This design was run with a modified .lib file in place of the original IHP SG13G2 PDK's. Gate delays, capacitances and power were changed (see the excerpt below), so these are not the results of the original IHP SG13G2. The PDK's .lef, .gds and wire RC files are unchanged.

--- config.mk ---
export PLATFORM = ihp-sg13g2
export DESIGN_NAME = dmem_arbiter_flat
export DESIGN_NICKNAME = d
export VERILOG_FILES = /design/src/rtl/dmem_arbiter_if.sv /design/src/rtl/dmem_arbiter.sv /design/src/flat_wrapper.sv
export SDC_FILE = /design/constraint.sdc
export NUM_CORES = 1
export LEC_CHECK = 0
export BUFFER_PORTS_ARGS = -buffer_cell sg13g2_buf_1
export CELL_PAD_IN_SITES_DETAIL_PLACEMENT = 1
export CELL_PAD_IN_SITES_GLOBAL_PLACEMENT = 1
export CORE_MARGIN = 18
export CORE_UTILIZATION = 34
export CTS_CLUSTER_DIAMETER = 30
export DETAILED_ROUTE_END_ITERATION = 8
export LIB_FILES = /design/modified/sg13g2_stdcell_typ_1p20V_25C.lib
export PLACE_DENSITY_LB_ADDON = 0.08
export SKIP_LAST_GASP = 1
export SYNTH_ARGS = -nofsm -noshare
export SYNTH_HDL_FRONTEND = slang
export SYNTH_SLANG_ARGS = --single-unit
--- constraint.sdc ---
create_clock -name clk -period 3.4 [get_ports clk]
set_input_delay 1.02 -clock clk [delete_from_list [all_inputs] [get_ports clk]]
set_output_delay 1.02 -clock clk [all_outputs]
set_load 0.005 [all_outputs]
--- src/rtl/dmem_arbiter_if.sv ---
// Bus bundle between the data-memory arbiter, its two requesters (CPU MEM stage,
// DMA burst port) and the single-port synchronous RAM.
`timescale 1ns/1ps
interface dmem_arbiter_if #(
  parameter int ADDR_W = 16,
  parameter int DATA_W = 32,
  parameter int LEN_W  = 5
);
  logic              cpu_re;
  logic              cpu_we;
  logic [ADDR_W-1:0] cpu_addr;
  logic [DATA_W-1:0] cpu_wdata;
  logic [DATA_W-1:0] cpu_rdata;
  logic              cpu_stall;

  logic              dma_req;
  logic              dma_we;
  logic [ADDR_W-1:0] dma_addr;
  logic [LEN_W-1:0]  dma_len;
  logic [DATA_W-1:0] dma_wdata;
  logic              dma_wready;
  logic [DATA_W-1:0] dma_rdata;
  logic              dma_rvalid;
  logic              dma_done;

  logic [ADDR_W-1:0] mem_addr;
  logic [DATA_W-1:0] mem_wdata;
  logic              mem_we;
  logic              mem_re;
  logic [DATA_W-1:0] mem_rdata;

  // arbiter side
  modport slave (
    input  cpu_re, cpu_we, cpu_addr, cpu_wdata,
    input  dma_req, dma_we, dma_addr, dma_len, dma_wdata,
    input  mem_rdata,
    output cpu_rdata, cpu_stall,
    output dma_wready, dma_rdata, dma_rvalid, dma_done,
    output mem_addr, mem_wdata, mem_we, mem_re
  );

  // requesters + memory side
  modport master (
    output cpu_re, cpu_we, cpu_addr, cpu_wdata,
    output dma_req, dma_we, dma_addr, dma_len, dma_wdata,
    output mem_rdata,
    input  cpu_rdata, cpu_stall,
    input  dma_wready, dma_rdata, dma_rvalid, dma_done,
    input  mem_addr, mem_wdata, mem_we, mem_re
  );
endinterface

--- src/rtl/dmem_arbiter.sv ---
// Shares one synchronous single-port data memory between the CPU MEM stage
// (default priority) and a DMA burst engine, with a starvation guard for DMA.
`timescale 1ns/1ps
module dmem_arbiter #(
  parameter int ADDR_W     = 16,
  parameter int DATA_W     = 32,
  parameter int MAX_BURST  = 16,
  parameter int LEN_W      = 5,
  parameter int STARVE_LIM = 8
) (
  input logic           clk,
  input logic           rst_n,
  dmem_arbiter_if.slave bus
);
  localparam int SC_W = $clog2(STARVE_LIM + 1);

  typedef enum logic [1:0] {IDLE, CPU_RD, DMA, DMA_END} state_t;

  state_t            state_reg, state_next;
  logic [ADDR_W-1:0] addr_reg, addr_next;
  logic [LEN_W-1:0]  len_reg, len_next;
  logic              we_reg, we_next;
  logic [LEN_W-1:0]  beat_reg, beat_next;
  logic [SC_W-1:0]   starve_reg, starve_next;
  logic              prio_reg, prio_next;
  logic              rvalid_reg;

  logic              cpu_req, dma_grant;
  logic [LEN_W-1:0]  len_clamp;
  logic [ADDR_W-1:0] mem_addr_c;
  logic [DATA_W-1:0] mem_wdata_c, cpu_rdata_c;
  logic              mem_we_c, mem_re_c, cpu_stall_c, dma_wready_c, dma_done_c;

  assign cpu_req   = bus.cpu_re | bus.cpu_we;
  assign len_clamp = (bus.dma_len > LEN_W'(MAX_BURST)) ? LEN_W'(MAX_BURST) : bus.dma_len;

  always_comb begin
    state_next   = state_reg;
    addr_next    = addr_reg;
    len_next     = len_reg;
    we_next      = we_reg;
    beat_next    = beat_reg;
    starve_next  = starve_reg;
    prio_next    = prio_reg;
    dma_grant    = 1'b0;
    mem_addr_c   = '0;
    mem_wdata_c  = '0;
    mem_we_c     = 1'b0;
    mem_re_c     = 1'b0;
    cpu_stall_c  = 1'b0;
    cpu_rdata_c  = '0;
    dma_wready_c = 1'b0;
    dma_done_c   = 1'b0;

    case (state_reg)
      IDLE: begin
        if (bus.dma_req && (!cpu_req || prio_reg)) begin
          dma_grant   = 1'b1;
          addr_next   = bus.dma_addr;
          len_next    = len_clamp;
          we_next     = bus.dma_we;
          beat_next   = '0;
          cpu_stall_c = cpu_req;
          state_next  = (len_clamp == '0) ? DMA_END : DMA;
        end else if (cpu_req) begin
          mem_addr_c = bus.cpu_addr;
          if (bus.cpu_we) begin
            // a store completes in the cycle it is presented
            mem_we_c    = 1'b1;
            mem_wdata_c = bus.cpu_wdata;
          end else begin
            mem_re_c    = 1'b1;
            cpu_stall_c = 1'b1;
            state_next  = CPU_RD;
          end
        end
      end
      CPU_RD: begin
        cpu_rdata_c = bus.mem_rdata;
        state_next  = IDLE;
      end
      DMA: begin
        cpu_stall_c = cpu_req;
        mem_addr_c  = addr_reg + ADDR_W'(beat_reg);
        if (we_reg) begin
          mem_we_c     = 1'b1;
          mem_wdata_c  = bus.dma_wdata;
          dma_wready_c = 1'b1;
        end else begin
          mem_re_c = 1'b1;
        end
        beat_next = beat_reg + 1'b1;
        if (beat_reg == len_reg - 1'b1)
          state_next = DMA_END;
      end
      DMA_END: begin
        cpu_stall_c = cpu_req;
        dma_done_c  = 1'b1;
        state_next  = IDLE;
      end
      default: state_next = IDLE;
    endcase

    // Waiting only counts while the memory is not already serving a DMA burst.
    if (dma_grant) begin
      starve_next = '0;
      prio_next   = 1'b0;
    end else if (bus.dma_req && (state_reg == IDLE || state_reg == CPU_RD)) begin
      if (starve_reg != SC_W'(STARVE_LIM))
        starve_next = starve_reg + 1'b1;
      if (starve_next == SC_W'(STARVE_LIM))
        prio_next = 1'b1;
    end

    // Reset must never leak a strobe, even though the requesters may be active.
    if (!rst_n) begin
      mem_addr_c   = '0;
      mem_wdata_c  = '0;
      mem_we_c     = 1'b0;
      mem_re_c     = 1'b0;
      cpu_rdata_c  = '0;
      dma_wready_c = 1'b0;
      dma_done_c   = 1'b0;
      cpu_stall_c  = 1'b1;
    end
  end

  always_ff @(posedge clk or negedge rst_n) begin
    if (!rst_n) begin
      state_reg  <= IDLE;
      addr_reg   <= '0;
      len_reg    <= '0;
      we_reg     <= 1'b0;
      beat_reg   <= '0;
      starve_reg <= '0;
      prio_reg   <= 1'b0;
      rvalid_reg <= 1'b0;
    end else begin
      state_reg  <= state_next;
      addr_reg   <= addr_next;
      len_reg    <= len_next;
      we_reg     <= we_next;
      beat_reg   <= beat_next;
      starve_reg <= starve_next;
      prio_reg   <= prio_next;
      rvalid_reg <= (state_reg == DMA) && !we_reg;
    end
  end

  assign bus.mem_addr   = mem_addr_c;
  assign bus.mem_wdata  = mem_wdata_c;
  assign bus.mem_we     = mem_we_c;
  assign bus.mem_re     = mem_re_c;
  assign bus.cpu_stall  = cpu_stall_c;
  assign bus.cpu_rdata  = cpu_rdata_c;
  assign bus.dma_wready = dma_wready_c;
  assign bus.dma_done   = dma_done_c;
  assign bus.dma_rvalid = rvalid_reg;
  assign bus.dma_rdata  = rvalid_reg ? bus.mem_rdata : '0;
endmodule

--- src/flat_wrapper.sv ---
// flat-port wrapper written by rule: the top's interface ports become plain ports
module dmem_arbiter_flat 
#(
  parameter int ADDR_W     = 16,
  parameter int DATA_W     = 32,
  parameter int MAX_BURST  = 16,
  parameter int LEN_W      = 5,
  parameter int STARVE_LIM = 8
)
  (clk, rst_n, bus_cpu_re, bus_cpu_we, bus_cpu_addr, bus_cpu_wdata, bus_dma_req, bus_dma_we, bus_dma_addr, bus_dma_len, bus_dma_wdata, bus_mem_rdata, bus_cpu_rdata, bus_cpu_stall, bus_dma_wready, bus_dma_rdata, bus_dma_rvalid, bus_dma_done, bus_mem_addr, bus_mem_wdata, bus_mem_we, bus_mem_re);
  dmem_arbiter_if #(.ADDR_W(ADDR_W), .DATA_W(DATA_W), .LEN_W(LEN_W)) bus_i ();
  input logic clk;
  input logic rst_n;
  input wire logic [$bits(bus_i.cpu_re)-1:0] bus_cpu_re;
  input wire logic [$bits(bus_i.cpu_we)-1:0] bus_cpu_we;
  input wire logic [$bits(bus_i.cpu_addr)-1:0] bus_cpu_addr;
  input wire logic [$bits(bus_i.cpu_wdata)-1:0] bus_cpu_wdata;
  input wire logic [$bits(bus_i.dma_req)-1:0] bus_dma_req;
  input wire logic [$bits(bus_i.dma_we)-1:0] bus_dma_we;
  input wire logic [$bits(bus_i.dma_addr)-1:0] bus_dma_addr;
  input wire logic [$bits(bus_i.dma_len)-1:0] bus_dma_len;
  input wire logic [$bits(bus_i.dma_wdata)-1:0] bus_dma_wdata;
  input wire logic [$bits(bus_i.mem_rdata)-1:0] bus_mem_rdata;
  output wire logic [$bits(bus_i.cpu_rdata)-1:0] bus_cpu_rdata;
  output wire logic [$bits(bus_i.cpu_stall)-1:0] bus_cpu_stall;
  output wire logic [$bits(bus_i.dma_wready)-1:0] bus_dma_wready;
  output wire logic [$bits(bus_i.dma_rdata)-1:0] bus_dma_rdata;
  output wire logic [$bits(bus_i.dma_rvalid)-1:0] bus_dma_rvalid;
  output wire logic [$bits(bus_i.dma_done)-1:0] bus_dma_done;
  output wire logic [$bits(bus_i.mem_addr)-1:0] bus_mem_addr;
  output wire logic [$bits(bus_i.mem_wdata)-1:0] bus_mem_wdata;
  output wire logic [$bits(bus_i.mem_we)-1:0] bus_mem_we;
  output wire logic [$bits(bus_i.mem_re)-1:0] bus_mem_re;
  assign bus_i.cpu_re = bus_cpu_re;
  assign bus_i.cpu_we = bus_cpu_we;
  assign bus_i.cpu_addr = bus_cpu_addr;
  assign bus_i.cpu_wdata = bus_cpu_wdata;
  assign bus_i.dma_req = bus_dma_req;
  assign bus_i.dma_we = bus_dma_we;
  assign bus_i.dma_addr = bus_dma_addr;
  assign bus_i.dma_len = bus_dma_len;
  assign bus_i.dma_wdata = bus_dma_wdata;
  assign bus_i.mem_rdata = bus_mem_rdata;
  assign bus_cpu_rdata = bus_i.cpu_rdata;
  assign bus_cpu_stall = bus_i.cpu_stall;
  assign bus_dma_wready = bus_i.dma_wready;
  assign bus_dma_rdata = bus_i.dma_rdata;
  assign bus_dma_rvalid = bus_i.dma_rvalid;
  assign bus_dma_done = bus_i.dma_done;
  assign bus_mem_addr = bus_i.mem_addr;
  assign bus_mem_wdata = bus_i.mem_wdata;
  assign bus_mem_we = bus_i.mem_we;
  assign bus_mem_re = bus_i.mem_re;
  dmem_arbiter #(.ADDR_W(ADDR_W), .DATA_W(DATA_W), .MAX_BURST(MAX_BURST), .LEN_W(LEN_W), .STARVE_LIM(STARVE_LIM)) u_core (.clk(clk), .rst_n(rst_n), .bus(bus_i));
endmodule
--- ihp-sg13g2_excerpts/config.mk ---
# Some lines of ihp-sg13g2/config.mk
# A value set with ?= is a default, which the design's own settings replace.
export DONT_USE_CELLS += \
sg13g2_lgcp_1 \
sg13g2_sighold \
sg13g2_slgcp_1 \
sg13g2_dfrbp_2
export CORE_MARGIN ?= 17.5
export PLACE_DENSITY ?= 0.65
export MIN_ROUTING_LAYER    ?= Metal2
export MAX_ROUTING_LAYER    ?= Metal5
--- ihp-sg13g2_excerpts/tech.lef ---
# Some lines of ihp-sg13g2/lef/sg13g2_tech.lef
LAYER Metal2
  TYPE ROUTING ;
  DIRECTION VERTICAL ;
  PITCH 0.48 ;
  WIDTH 0.20 ;
END Metal2
LAYER Metal3
  TYPE ROUTING ;
  DIRECTION HORIZONTAL ;
  PITCH 0.42 ;
  WIDTH 0.20 ;
END Metal3
LAYER Metal4
  TYPE ROUTING ;
  DIRECTION VERTICAL ;
  PITCH 0.48 ;
  WIDTH 0.20 ;
END Metal4
LAYER Metal5
  TYPE ROUTING ;
  DIRECTION HORIZONTAL ;
  PITCH 0.42 ;
  WIDTH 0.20 ;
END Metal5
# Some lines of ihp-sg13g2/lef/sg13g2_stdcell.lef
SITE CoreSite
  CLASS CORE ;
  SIZE 0.48 BY 3.78 ;
END CoreSite
--- ihp-sg13g2_excerpts/setRC.tcl ---
# Some lines of ihp-sg13g2/setRC.tcl
# kohm/um and pF/um, for estimates until the routed wires are extracted.
set_layer_rc -layer Metal2 -resistance 2.53519E-03 -capacitance 1.69121E-04
set_layer_rc -layer Metal3 -resistance 1.54329E-03 -capacitance 1.82832E-04
set_layer_rc -layer Metal4 -resistance 6.31424E-04 -capacitance 1.66454E-04
set_layer_rc -layer Metal5 -resistance 6.84051E-04 -capacitance 8.57431E-05
set_wire_rc -signal -resistance 2.07259E-03 -capacitance 1.73072E-04
set_wire_rc -clock -resistance 2.48603E-03 -capacitance 1.44812E-04
--- ihp-sg13g2_excerpts/modified/cells.lib ---
/* Modified .lib (not the original IHP SG13G2 values) */
/* An excerpt, not the whole library; the values are the modified ones that the flow read. Cells:
   for some kinds of gate, the type with the most instances after synthesis of run 1. Some cells of
   the worst setup path after synthesis of run 1 are included. Delay tables are given for some arcs
   of that path, cut to the rows and columns near its slews and loads. Where several tables fit an
   arc's edges, the slowest sets its delay; tables that set no delay on this path are left out.
   Further tables are examples, with their first few index points only. Everything else is left out.
   */
/* /design/modified/sg13g2_stdcell_typ_1p20V_25C.lib (modified) */
library (sg13g2_stdcell_typ_1p20V_25C) {
  delay_model : table_lookup;
  capacitive_load_unit (1,pf);
  leakage_power_unit : "1pW";
  time_unit : "1ns";
  voltage_unit : "1V";
  nom_voltage : 1.2;
  power_lut_template (POWER_7x7ds1) {
    variable_1 : input_transition_time;
    variable_2 : total_output_net_capacitance;
  }
  lu_table_template (TIMING_DELAY_7x7ds1) {
    variable_1 : input_net_transition;
    variable_2 : total_output_net_capacitance;
  }
  power_lut_template (passive_POWER_7x1ds1) {
    variable_1 : input_transition_time;
  }
  cell (sg13g2_a22oi_1) {
    area : 10.8486;
    cell_leakage_power : 230.516;
    pin (Y) {
      direction : "output";
      function : "!((A1*A2)+(B1*B2))";
      timing () {
        related_pin : "B1";
        timing_sense : negative_unate;
        timing_type : combinational;
        when : "(A1 * !A2)";
        cell_fall (TIMING_DELAY_7x7ds1) {
          index_1 ("0.0966, 0.174");
          index_2 ("0.001, 0.0234");
          values ( \
            "0.0644232, 0.168077", \
            "0.0799421, 0.199342" \
          );
        }
      }
      internal_power () {
        related_pin : "B2";
        rise_power (POWER_7x7ds1) {
          index_1 ("0.0186, 0.0966");
          index_2 ("0.001, 0.0234, 0.039");
          values ( \
            "0.00292965, 0.00320629, 0.00319294", \
            "0.00262985, 0.00295029, 0.00301869" \
          );
        }
      }
    }
    pin (A1) {
      direction : "input";
      capacitance : 0.00319672;
    }
    pin (A2) {
      direction : "input";
      capacitance : 0.00318856;
    }
    pin (B1) {
      direction : "input";
      capacitance : 0.00312901;
    }
    pin (B2) {
      direction : "input";
      capacitance : 0.00310585;
    }
  }
  cell (sg13g2_and2_1) {
    area : 9.072;
    cell_leakage_power : 178.893;
    pin (X) {
      direction : "output";
      function : "(A*B)";
      internal_power () {
        related_pin : "B";
        rise_power (POWER_7x7ds1) {
          index_1 ("0.0186, 0.0966");
          index_2 ("0.001, 0.0234, 0.039");
          values ( \
            "0.00826413, 0.00868977, 0.00869226", \
            "0.0080034, 0.00838443, 0.00848631" \
          );
        }
      }
    }
    pin (A) {
      direction : "input";
      capacitance : 0.00203405;
    }
    pin (B) {
      direction : "input";
      capacitance : 0.0020289;
    }
  }
  cell (sg13g2_and4_1) {
    area : 14.5152;
    pin (X) {
      direction : "output";
      function : "(A*B*C*D)";
      timing () {
        related_pin : "C";
        timing_sense : positive_unate;
        timing_type : combinational;
        cell_rise (TIMING_DELAY_7x7ds1) {
          index_1 ("0.0186, 0.0966, 0.174");
          index_2 ("0.001, 0.0234, 0.039");
          values ( \
            "0.131607, 0.212325, 0.256092", \
            "0.159065, 0.240064, 0.28414", \
            "0.179994, 0.262107, 0.306302" \
          );
        }
      }
    }
    pin (A) {
      direction : "input";
      capacitance : 0.00189582;
    }
    pin (B) {
      direction : "input";
      capacitance : 0.00199663;
    }
    pin (C) {
      direction : "input";
      capacitance : 0.00199295;
    }
    pin (D) {
      direction : "input";
      capacitance : 0.00199932;
    }
  }
  cell (sg13g2_buf_1) {
    area : 7.2576;
    cell_leakage_power : 218.428;
    pin (X) {
      direction : "output";
      function : "A";
    }
    pin (A) {
      direction : "input";
      capacitance : 0.00169754;
    }
  }
  cell (sg13g2_buf_2) {
    area : 9.072;
    pin (X) {
      direction : "output";
      function : "A";
      timing () {
        related_pin : "A";
        timing_sense : positive_unate;
        timing_type : combinational;
        cell_rise (TIMING_DELAY_7x7ds1) {
          index_1 ("0.0186, 0.0966");
          index_2 ("0.001, 0.0468, 0.078");
          values ( \
            "0.0908306, 0.204447, 0.275347", \
            "0.151484, 0.266851, 0.337673" \
          );
        }
      }
    }
    pin (A) {
      direction : "input";
      capacitance : 0.00196444;
    }
  }
  cell (sg13g2_dfrbpq_1) {
    area : 48.9888;
    cell_leakage_power : 1092.5;
    pin (Q) {
      direction : "output";
      function : "IQ";
      timing () {
        related_pin : "CLK";
        timing_sense : non_unate;
        timing_type : rising_edge;
        cell_rise (TIMING_DELAY_7x7ds1) {
          index_1 ("0.0186, 0.0966");
          index_2 ("0.001, 0.0234, 0.039");
          values ( \
            "0.189138, 0.268083, 0.320495", \
            "0.234598, 0.314239, 0.366792" \
          );
        }
      }
    }
    pin (CLK) {
      direction : "input";
      capacitance : 0.0025758;
      internal_power () {
        rise_power (passive_POWER_7x1ds1) {
          index_1 ("0.0186, 0.0966");
          values ( \
            "0.00905838, 0.00874161" \
          );
        }
      }
    }
    pin (D) {
      direction : "input";
      capacitance : 0.00132025;
    }
    pin (RESET_B) {
      direction : "input";
      capacitance : 0.00473059;
    }
    ff (IQ,IQN) {
      clear : "RESET_B'";
      clocked_on : "CLK";
      next_state : "D";
    }
  }
  cell (sg13g2_inv_1) {
    area : 5.4432;
    cell_leakage_power : 61.7431;
    pin (Y) {
      direction : "output";
      function : "!(A)";
      timing () {
        related_pin : "A";
        timing_sense : negative_unate;
        timing_type : combinational;
        cell_rise (TIMING_DELAY_7x7ds1) {
          index_1 ("0.0186, 0.0966");
          index_2 ("0.001, 0.0234");
          values ( \
            "0.0178913, 0.0738603", \
            "0.0346551, 0.11082" \
          );
        }
      }
    }
    pin (A) {
      direction : "input";
      capacitance : 0.00209324;
    }
  }
  cell (sg13g2_mux2_1) {
    area : 18.144;
    cell_leakage_power : 330.094;
    pin (X) {
      direction : "output";
      function : "(!S*A0)+(S*A1)";
      timing () {
        related_pin : "A0";
        timing_sense : positive_unate;
        timing_type : combinational;
        cell_rise (TIMING_DELAY_7x7ds1) {
          index_1 ("0.0186, 0.0966, 0.174");
          index_2 ("0.001, 0.0234, 0.039");
          values ( \
            "0.0816506, 0.154637, 0.200513", \
            "0.118354, 0.191684, 0.23766", \
            "0.14333, 0.217583, 0.263707" \
          );
        }
      }
    }
    pin (A0) {
      direction : "input";
      capacitance : 0.00205761;
    }
    pin (A1) {
      direction : "input";
      capacitance : 0.00213461;
    }
    pin (S) {
      direction : "input";
      capacitance : 0.00373723;
    }
  }
  cell (sg13g2_nand2_1) {
    area : 7.2576;
    cell_leakage_power : 150.304;
    pin (Y) {
      direction : "output";
      function : "!(A*B)";
      timing () {
        related_pin : "A";
        timing_sense : negative_unate;
        timing_type : combinational;
        cell_rise (TIMING_DELAY_7x7ds1) {
          index_1 ("0.0186, 0.0966, 0.174");
          index_2 ("0.001, 0.0234, 0.039");
          values ( \
            "0.0327139, 0.125079, 0.187338", \
            "0.0629361, 0.186499, 0.250979", \
            "0.0780182, 0.235164, 0.307345" \
          );
        }
      }
    }
    pin (A) {
      direction : "input";
      capacitance : 0.00193357;
    }
    pin (B) {
      direction : "input";
      capacitance : 0.00199534;
    }
  }
  cell (sg13g2_nor2_1) {
    area : 7.2576;
    pin (Y) {
      direction : "output";
      function : "!(A+B)";
      timing () {
        related_pin : "A";
        timing_sense : negative_unate;
        timing_type : combinational;
        cell_fall (TIMING_DELAY_7x7ds1) {
          index_1 ("0.0186, 0.0966");
          index_2 ("0.001, 0.0234");
          values ( \
            "0.029422, 0.0896916", \
            "0.0601809, 0.144199" \
          );
        }
      }
    }
    pin (A) {
      direction : "input";
      capacitance : 0.00206766;
    }
    pin (B) {
      direction : "input";
      capacitance : 0.00198496;
    }
  }
  cell (sg13g2_nor2b_1) {
    area : 9.072;
    cell_leakage_power : 217.531;
    pin (Y) {
      direction : "output";
      function : "!(A+!B_N)";
    }
    pin (A) {
      direction : "input";
      capacitance : 0.00198797;
    }
    pin (B_N) {
      direction : "input";
      capacitance : 0.00154083;
    }
  }
  cell (sg13g2_o21ai_1) {
    area : 9.072;
    cell_leakage_power : 221.62;
    pin (Y) {
      direction : "output";
      function : "!((A1+A2)*B1)";
      timing () {
        related_pin : "A2";
        timing_sense : negative_unate;
        timing_type : combinational;
        cell_rise (TIMING_DELAY_7x7ds1) {
          index_1 ("0.0186, 0.0966");
          index_2 ("0.001, 0.0234");
          values ( \
            "0.0824622, 0.305073", \
            "0.123935, 0.355309" \
          );
        }
      }
    }
    pin (A1) {
      direction : "input";
      capacitance : 0.00330412;
    }
    pin (A2) {
      direction : "input";
      capacitance : 0.00327379;
    }
    pin (B1) {
      direction : "input";
      capacitance : 0.00314544;
    }
  }
  cell (sg13g2_or4_1) {
    area : 14.5152;
    cell_leakage_power : 136.52;
    pin (X) {
      direction : "output";
      function : "(A+B+C+D)";
      timing () {
        related_pin : "A";
        timing_sense : positive_unate;
        timing_type : combinational;
        cell_rise (TIMING_DELAY_7x7ds1) {
          index_1 ("0.0186, 0.0966");
          index_2 ("0.001, 0.0234, 0.039");
          values ( \
            "0.093219, 0.189324, 0.250299", \
            "0.152669, 0.248563, 0.309559" \
          );
        }
      }
    }
    pin (A) {
      direction : "input";
      capacitance : 0.00188913;
    }
    pin (B) {
      direction : "input";
      capacitance : 0.00182292;
    }
    pin (C) {
      direction : "input";
      capacitance : 0.001799;
    }
    pin (D) {
      direction : "input";
      capacitance : 0.00173907;
    }
  }
  cell (sg13g2_xnor2_1) {
    area : 14.5152;
    cell_leakage_power : 237.616;
    pin (Y) {
      direction : "output";
      function : "!(A^B)";
      timing () {
        related_pin : "A";
        timing_sense : non_unate;
        timing_type : combinational;
        cell_rise (TIMING_DELAY_7x7ds1) {
          index_1 ("0.0186, 0.0966");
          index_2 ("0.001, 0.0234, 0.039");
          values ( \
            "0.0543961, 0.186415, 0.276347", \
            "0.0819378, 0.218583, 0.308879" \
          );
        }
      }
    }
    pin (A) {
      direction : "input";
      capacitance : 0.00505961;
    }
    pin (B) {
      direction : "input";
      capacitance : 0.00457948;
    }
  }
}
Results with the modified .lib:
**Word level (Yosys, flattened, before mapping)**

Index checks and enable logic that the tools add are counted.

- Add/subtract/negate cells: 4
- $lt $le $gt $ge: 1
- Equal/unequal tests: 10
- Multiplexer cells: 51
- Bitwise logic cells: 1
- Reductions and logical operators: 18

Operators by type and width:

| kind | count |
|---|---|
| 32-bit two-way mux | 8 |
| 32-bit one-hot mux with 2 select lines | 1 |
| 16-bit two-way mux | 3 |
| 16-bit one-hot mux with 2 select lines | 1 |
| 1-bit two-way mux | 22 |
| 4-bit two-way mux | 5 |
| 16-bit by 5-bit adder with 16-bit output | 1 |
| 5-bit two-way mux | 2 |
| 5-bit one-hot mux with 2 select lines | 1 |
| 2-bit two-way mux | 4 |
| 1-bit one-hot mux with 2 select lines | 3 |
| 2-bit one-hot mux with 3 select lines | 1 |
| 2-bit AND reduction | 3 |
| 2-bit nonzero test | 3 |
| 5-bit by 1-bit adder with 5-bit output (second input constant) | 1 |
| 5-bit equality test | 1 |
| 5-bit > comparator (second input constant) | 1 |
| 5-bit logical NOT | 1 |
| 5-bit by 1-bit subtractor with 5-bit output (second input constant) | 1 |
| 4-bit by 1-bit adder with 4-bit output (second input constant) | 1 |
| 2-bit equality test (second input constant) | 2 |
| 4-bit equality test (second input constant) | 1 |
| 2-bit by 1-bit != test with 1-bit output (second input constant) | 2 |
| 4-bit != test (second input constant) | 1 |
| other kinds (10) | 15 |

- Bits in registers: 35
- Input port bits: 139
- Output and inout port bits: 118
- Logic and storage cells: 93

**Logic depth before layout (Yosys ltp)**

Gate-level depths: netlist of run 1.

- Word-level depth: 11
- Gate-level depth with buffers: 10
- Mapped depth without buffers: 5

**Least setup slack after synthesis of run 1**

No wires, ideal clock.

- Kind: input to output
- Start point: in bus_cpu_we
- End point: out bus_mem_wdata[10]
- Arrival time: 1.963 ns
- Data required time: 2.380 ns
- Setup slack: 0.417 ns
- Stages: 8
- Path buffers: 3
- Cells stage by stage: nor2_1 o21ai_1 buf_2 and4_1 buf_2 buf_2 a22oi_1 inv_1

- Longest elaborated chain between the ends: 7

RTL lines:

| what | RTL line | RTL |
|---|---|---|
| from (decl) | flat_wrapper.sv:15 | `input wire logic [$bits(bus_i.cpu_we)-1:0] bus_cpu_we;` |
| 1-bit bitwise OR | dmem_arbiter.sv:34 | `assign cpu_req = bus.cpu_re \| bus.cpu_we;` |
| 1-bit logical NOT | dmem_arbiter.sv:57 | `if (bus.dma_req && (!cpu_req \|\| prio_reg)) begin` |
| 1-bit logical OR | dmem_arbiter.sv:57 |  |
| 1-bit logical AND | dmem_arbiter.sv:57 |  |
| 32-bit two-way mux * | dmem_arbiter.sv:57 |  |
| 32-bit one-hot mux with 2 select lines * | dmem_arbiter.sv:55 | `case (state_reg)` |
| 32-bit two-way mux * | dmem_arbiter.sv:116 | `if (!rst_n) begin` |
| to (decl) | flat_wrapper.sv:31 | `output wire logic [$bits(bus_i.mem_wdata)-1:0] bus_mem_wdata;` |

Every way passes the cells marked *; elsewhere a longest branch is shown, timed or not.

**Worst setup path after layout of run 1**

- Start point: in bus_cpu_we
- End point: out bus_mem_we

- Longest elaborated chain between the ends: 7

RTL lines:

| what | RTL line | RTL |
|---|---|---|
| 1-bit bitwise OR | dmem_arbiter.sv:34 |  |
| 1-bit logical NOT | dmem_arbiter.sv:57 |  |
| 1-bit logical OR | dmem_arbiter.sv:57 |  |
| 1-bit logical AND | dmem_arbiter.sv:57 |  |
| 1-bit two-way mux * | dmem_arbiter.sv:57 |  |
| 1-bit one-hot mux with 2 select lines * | dmem_arbiter.sv:55 |  |
| 1-bit two-way mux * | dmem_arbiter.sv:116 |  |
| to (decl) | flat_wrapper.sv:32 | `output wire logic [$bits(bus_i.mem_we)-1:0] bus_mem_we;` |

Marked as above.

**Use of the excerpt's cells after synthesis of run 1**

Instances and area:

| cell | count | total area (um2) |
|---|---|---|
| and2_1 | 79 | 716.7 |
| a22oi_1 | 43 | 466.5 |
| inv_1 | 42 | 228.6 |
| dfrbpq_1 | 35 | 1714.6 |
| o21ai_1 | 34 | 308.4 |
| nand2_1 | 24 | 174.2 |
| mux2_1 | 23 | 417.3 |
| nor2b_1 | 17 | 154.2 |
| buf_1 | 16 | 116.1 |
| nor2_1 | 15 | 108.9 |
| buf_2 | 14 | 127.0 |
| xnor2_1 | 10 | 145.2 |
| or4_1 | 7 | 101.6 |
| and4_1 | 1 | 14.5 |
| other types (17) | 88 | 1123.1 |
| all cells | 448 | 5916.9 |

**Worst setup path after synthesis of run 1, arc by arc**

No wires, ideal clock.

- Kind: input to output
- Input arrival: 1.0200 ns

Arcs:

| cell | timing arc | edges | input transition (ns) | fanout | load capacitance (pF) | cell delay (ns) | arrival at the output (ns) |
|---|---|---|---|---|---|---|---|
| nor2_1 | A to Y | rise to fall | 0.0000 | 3 | 0.0101 | 0.0444 | 1.0644 |
| o21ai_1 | A2 to Y | fall to rise | 0.0444 | 1 | 0.0020 | 0.1062 | 1.1706 |
| buf_2 | A to X | rise to rise | 0.0856 | 6 | 0.0163 | 0.1814 | 1.3519 |
| and4_1 | C to X | rise to rise | 0.0761 | 1 | 0.0020 | 0.1554 | 1.5074 |
| buf_2 | A to X | rise to rise | 0.0347 | 6 | 0.0142 | 0.1363 | 1.6436 |
| buf_2 | A to X | rise to rise | 0.0668 | 10 | 0.0327 | 0.2077 | 1.8514 |
| a22oi_1 | B1 to Y | rise to fall | 0.1256 | 1 | 0.0021 | 0.0754 | 1.9268 |
| inv_1 | A to Y | fall to rise | 0.0512 | 1 | 0.0050 | 0.0364 | 1.9632 |

- Arrival time: 1.9632 ns
- Data required time: 2.3800 ns
- Setup slack: 0.4168 ns

Results with the modified .lib:
==> metrics.txt, run 1 <==
outcome finished clean; worst skew pair latency 0.39 ns; total number of vias 3,890; Syn-to-layout area delta 31.3%; via/cell ratio 5.39; n_diodes 0; DR iter-0 viols 139; die height 168 um; final std cells w/o fill 722; Clock Skew 0.00852 ns; Pleak 0.851 uW; sequential cell area fraction in the yosys report 29.0%; sequential share of power 38.5%; Port Buf Inserts 256; CTS Buffer Depth 2; Max-Slew Margin vs Limit 81.7%; DRC violations left 0; post-DR wirelength/cell 28.7 um; most crowded layer after global routing Metal2; Die W 168 um; initial antenna violation count 0; most frequent cells in the layout 297 x buf_1, 79 x and2_1, 43 x a22oi_1; post-route setup slack 0.120 ns; R2R Setup Slk 1.42 ns; fin crit share 96.5%; fin nets 858; site row count 34; Clk network pwr share 12.0%; worst slew pin tran 0.458 ns; synth warn 1; Unique masters post-synth 31; # setup viols final 0; max FFs per register 16; Final Hold Fails 0; Metal2 usage 22.9%; clock slew at reported path FFs 0.07 ns; share of layout cells above drive strength 1 4.71%; Crit Path Max Fanout 8; IO Pins 257; TAP cells 0; f_max 305 MHz; CTS root buffer buf_4; Syn Inst Count 448; TritonCTS Buffers 9; Pint 1370 uW; CP endpoint kind primary output; RSZ-0062 raised after global routing false; die area 28,200 sq um; max-fanout violation count 0; Overflow after GRT 0; Pwr Density 268 nW/um^2; overall routing resource usage 9.69%; worst min-delay path category reg2reg; TritonCTS clock tree done; CP Launch Type primary input; H-Tree Depth 3; GR Util Metal4 0%; Place WS -0.00799 ns; max-cap violations 0; Avg Cell Area, Syn 13.2 sq um; Comb power frac 49.5%; Req. time, crit path 2.38 ns; min Tclk post-route 3.28 ns; Sink Count 35; Routed Antenna Nets 0; post-synthesis cell area 5920 sq um; GP Congestion 0.648; syn_nets 587; P_sw 713 uW; flops & latches, synth 35; max-slew violations 0; first-pass GRT wire length 30,500 um; Switching Share 34.2%; Max IR drop VDD 2.67 mV; Metal3 Use GR 16.6%; vias in the first global route 4,047; crit path DAT 2.26 ns; most common cell after layout, fill and taps aside buf_1; worst hold slack 0.344 ns; First-pass DRT Iterations 4; # placed instances 706; Setup TNS 0 ns; Total Wirelength 20,700 um; post-DP HPWL 18,200 um; crit path kind in2out; largest net degree at the start of global routing 9; core area 16,900 sq um; Initial Util 35.0%
routing by layer:
metal / part of all wire, % / wire length [um]
Metal2: 48 / 9880
Metal3: 51 / 10500
Metal4: 1.4 / 294
Metal5: 0 / 0
critical path, cell delays in order:
cell	delay (ns)
buf_1	0.13
nor2_1	0.11
o21ai_1	0.19
and4_2	0.29
buf_2	0.25
or2_1	0.14
buf_1	0.14
cell families (layout without fill, tap and decap cells):
logic type	after synthesis	count (layout)	share of synthesized area (%)
AND/OR/NAND/NOR	201	201	31.5
buffers and inverters	93	367	15.2
AO/OA/AOI/OAI	82	82	13.9
flip-flops	35	35	29.0
multiplexers	23	23	7.05
XOR/XNOR	14	14	3.43
worst paths after layout:
| kind | cells after the start | endpoint | startpoint |
|---|---|---|---|
| max | 7 | bus_mem_we | bus_cpu_we |
| min | 1 | u_core.bus.dma_rvalid | u_core.we_reg |
| max reg2reg | 6 | u_core.len_reg[4] | u_core.state_reg[1] |
| min reg2reg | 1 | u_core.bus.dma_rvalid | u_core.we_reg |
| max in group asynchronous | 5 | u_core.len_reg[2] | rst_n |
| min in group asynchronous | 3 | u_core.we_reg | rst_n |
cell usage after synthesis, drive strengths merged:
cell     n  share of area [%]
nand3b   7                1.5
nor2b   17                2.6
nand4    7                1.3
xor2     4               0.98
or4      7                1.7
mux2    23                7.1
nor3     8                1.2
dfrbpq  35                 29
inv     42                3.9
nand3   17                2.6
buf     51                 11
a22oi   43                7.9
and4     1               0.25
and3     1               0.21
nand2   25                3.1
nor4     3               0.74
o21ai   34                5.2
nor2    17                2.2
or2      3               0.46
a21oi    5               0.77
or3      1               0.21
nand2b   8                1.2
and2    79                 12
xnor2   10                2.5
power by group through the flow:
stage | sequential, uW | clock, uW | combinational (uW)
floorplan | 727 | 0 | 856
global placement | 805 | 0 | 1010
detailed placement | 814 | 0 | 1020
CTS | 804 | 256 | 1030
global route | 829 | 277 | 1150
finish | 803 | 250 | 1030
through the flow:
step	util, %	power [uW]	cell area [sq um]
after floorplan	-	1580	5920
after detailed placement	44.4	1840	7510
final	46.0	2080	7770
after CTS	45.6	2090	7710
after global routing	46.0	2260	7770
after global placement	44.4	1810	7510
layout make-up:
cell class	instances	area [sq um]
Clock buffer	14	203
Fill cell	1375	9130
Inverter	42	229
Multi-Input combinational cell	320	3310
Sequential cell	35	1710
Timing Repair Buffer	311	2310
repair_timing:
action / CTS / global route
gates resized for setup: 2 / 7
hold buffers: 0 / 0
setup buffers: 0 / 2
setup endpoints to repair: 4 / 67
No activity file was read; power rests on OpenSTA's default activity.
==> inputs of run 2 (changes only) <==
--- a/config.mk
+++ b/config.mk
@@ -5,13 +5,13 @@
 export SDC_FILE = /design/constraint.sdc
 export NUM_CORES = 1
 export LEC_CHECK = 0
-export BUFFER_PORTS_ARGS = -buffer_cell sg13g2_buf_1
 export CELL_PAD_IN_SITES_DETAIL_PLACEMENT = 1
 export CELL_PAD_IN_SITES_GLOBAL_PLACEMENT = 1
 export CORE_MARGIN = 18
-export CORE_UTILIZATION = 34
+export CORE_UTILIZATION = 49
 export CTS_CLUSTER_DIAMETER = 30
 export DETAILED_ROUTE_END_ITERATION = 8
+export DONT_BUFFER_PORTS = 1
 export LIB_FILES = /design/modified/sg13g2_stdcell_typ_1p20V_25C.lib
 export PLACE_DENSITY_LB_ADDON = 0.08
 export SKIP_LAST_GASP = 1
Results with the modified .lib:
==> run 2 against run 1 <==
  * Wire length decreased by 20%
  * Critical path depth decreased by 2
  * Die area decreased by 25%
  * Critical path type unchanged
==> metrics.txt, run 2 (same netlist as run 1, synthesis figures left out) <==
die height 146 um; crit path kind in2out; fin crit share 90.3%; overall routing resource usage 10.3%; most common cell after layout, fill and taps aside and2_1; min Tclk post-route 3.07 ns; crit path DAT 2.05 ns; Max-Slew Margin vs Limit 84.1%; Setup TNS 0 ns; outcome finished clean; clock slew at reported path FFs 0.07 ns; TAP cells 0; max-slew violations 0; CP Launch Type primary input; Overflow after GRT 0; n_diodes 0; GP Congestion 0.761; Sink Count 35; Total Wirelength 16,500 um; P_sw 633 uW; Pint 1250 uW; vias in the first global route 2,992; postcts setup bufs 0; cts hold-fix bufs 0; Port Buf Inserts 0; Clk network pwr share 12.8%; TritonCTS clock tree done; Switching Share 33.6%; initial antenna violation count 0; max-cap violations 0; Routed Antenna Nets 0; Pleak 0.552 uW; Initial Util 51.1%; IO Pins 257; post-CTS sizing 0; Crit Path Max Fanout 45; Comb power frac 44.6%; Clock Skew 0.00813 ns; post-DR wirelength/cell 36.8 um; Req. time, crit path 2.38 ns; First-pass DRT Iterations 4; f_max 326 MHz; CP endpoint kind primary output; # setup viols final 0; core area 11,600 sq um; fin nets 585; post-DP HPWL 14,400 um; final core utilization 49.5%; sequential share of power 42.6%; TritonCTS Buffers 9; CTS root buffer buf_4; via/cell ratio 6.63; CTS Buffer Depth 2; Max IR drop VDD 2.80 mV; die area 21,300 sq um; H-Tree Depth 3; DR iter-0 viols 128; worst slew pin tran 0.399 ns; most frequent cells in the layout 79 x and2_1, 43 x a22oi_1, 42 x inv_1; max-fanout violation count 0; Die W 146 um; DRC violations left 0; share of layout cells above drive strength 1 4.68%; Syn-to-layout area delta -3.13%; first-pass GRT wire length 24,300 um; site row count 28; Pwr Density 328 nW/um^2; total number of vias 2,975; RSZ-0062 raised after global routing false; largest net degree at the start of global routing 46; max FFs per register 16; worst min-delay path category reg2reg; worst skew pair latency 0.36 ns; Final Hold Fails 0
==> run 2: routing by layer <==
metal	global-route usage (%)	share of wire [%]	wire, um
Metal5	0	0	0
Metal4	0.0871	1.2	200
Metal2	25.4	50	8340
Metal3	16.6	48	7990
==> run 2: final timing paths <==
| path | startpoint | to | slack, ns | depth (start not counted) |
|---|---|---|---|---|
| max | rst_n | bus_cpu_rdata[11] | 0.33 | 5 |
| min | u_core.we_reg | u_core.bus.dma_rvalid | 0.36 | 1 |
| max reg2reg | u_core.state_reg[1] | u_core.addr_reg[5] | 1.59 | 6 |
| min reg2reg | u_core.we_reg | u_core.bus.dma_rvalid | 0.36 | 1 |
| max in group asynchronous | rst_n | u_core.addr_reg[11] | 2.59 | 0 |
| min in group asynchronous | rst_n | u_core.addr_reg[5] | 0.77 | 0 |
==> run 2: final cells by class <==
| class | instances | area (sq um) |
|---|---|---|
| multi-input cells | 320 | 3310 |
| inverters | 42 | 229 |
| clock buffers | 14 | 203 |
| fillers | 880 | 5850 |
| repair buffers | 38 | 281 |
| flip-flops and latches | 35 | 1710 |
==> run 2: metrics by stage <==
| step | worst slack (ns) | area, sq um | total power, uW | hold WS, ns | std cells |
|---|---|---|---|---|---|
| 5_1_grt | 0.0836 | 5730 | 2040 | 0.385 | 449 |
| 6_report | 0.331 | 5730 | 1880 | 0.356 | 449 |
| 4_1_cts | 0.283 | 5730 | 1900 | 0.365 | 449 |
| 3_5_place_dp | 0.282 | 5530 | 1660 | 0.342 | 435 |
| 3_3_place_gp | 0.377 | 5530 | 1630 | 0.336 | 435 |
| 2_1_floorplan | 0.417 | 5920 | 1580 | 0.286 | 448 |
==> run 2: worst max-delay path: stages <==
cell	delay [ns]
nand2_1	0.09
nor2_1	0.24
buf_2	0.27
buf_1	0.25
and2_1	0.16
==> run 2: power by group through the flow <==
stage	logic (uW)	clock network, uW	registers, uW
2_1_floorplan	856	0	727
3_3_place_gp	824	0	806
3_5_place_dp	843	0	813
4_1_cts	847	248	804
5_1_grt	941	268	830
6_report	839	241	802
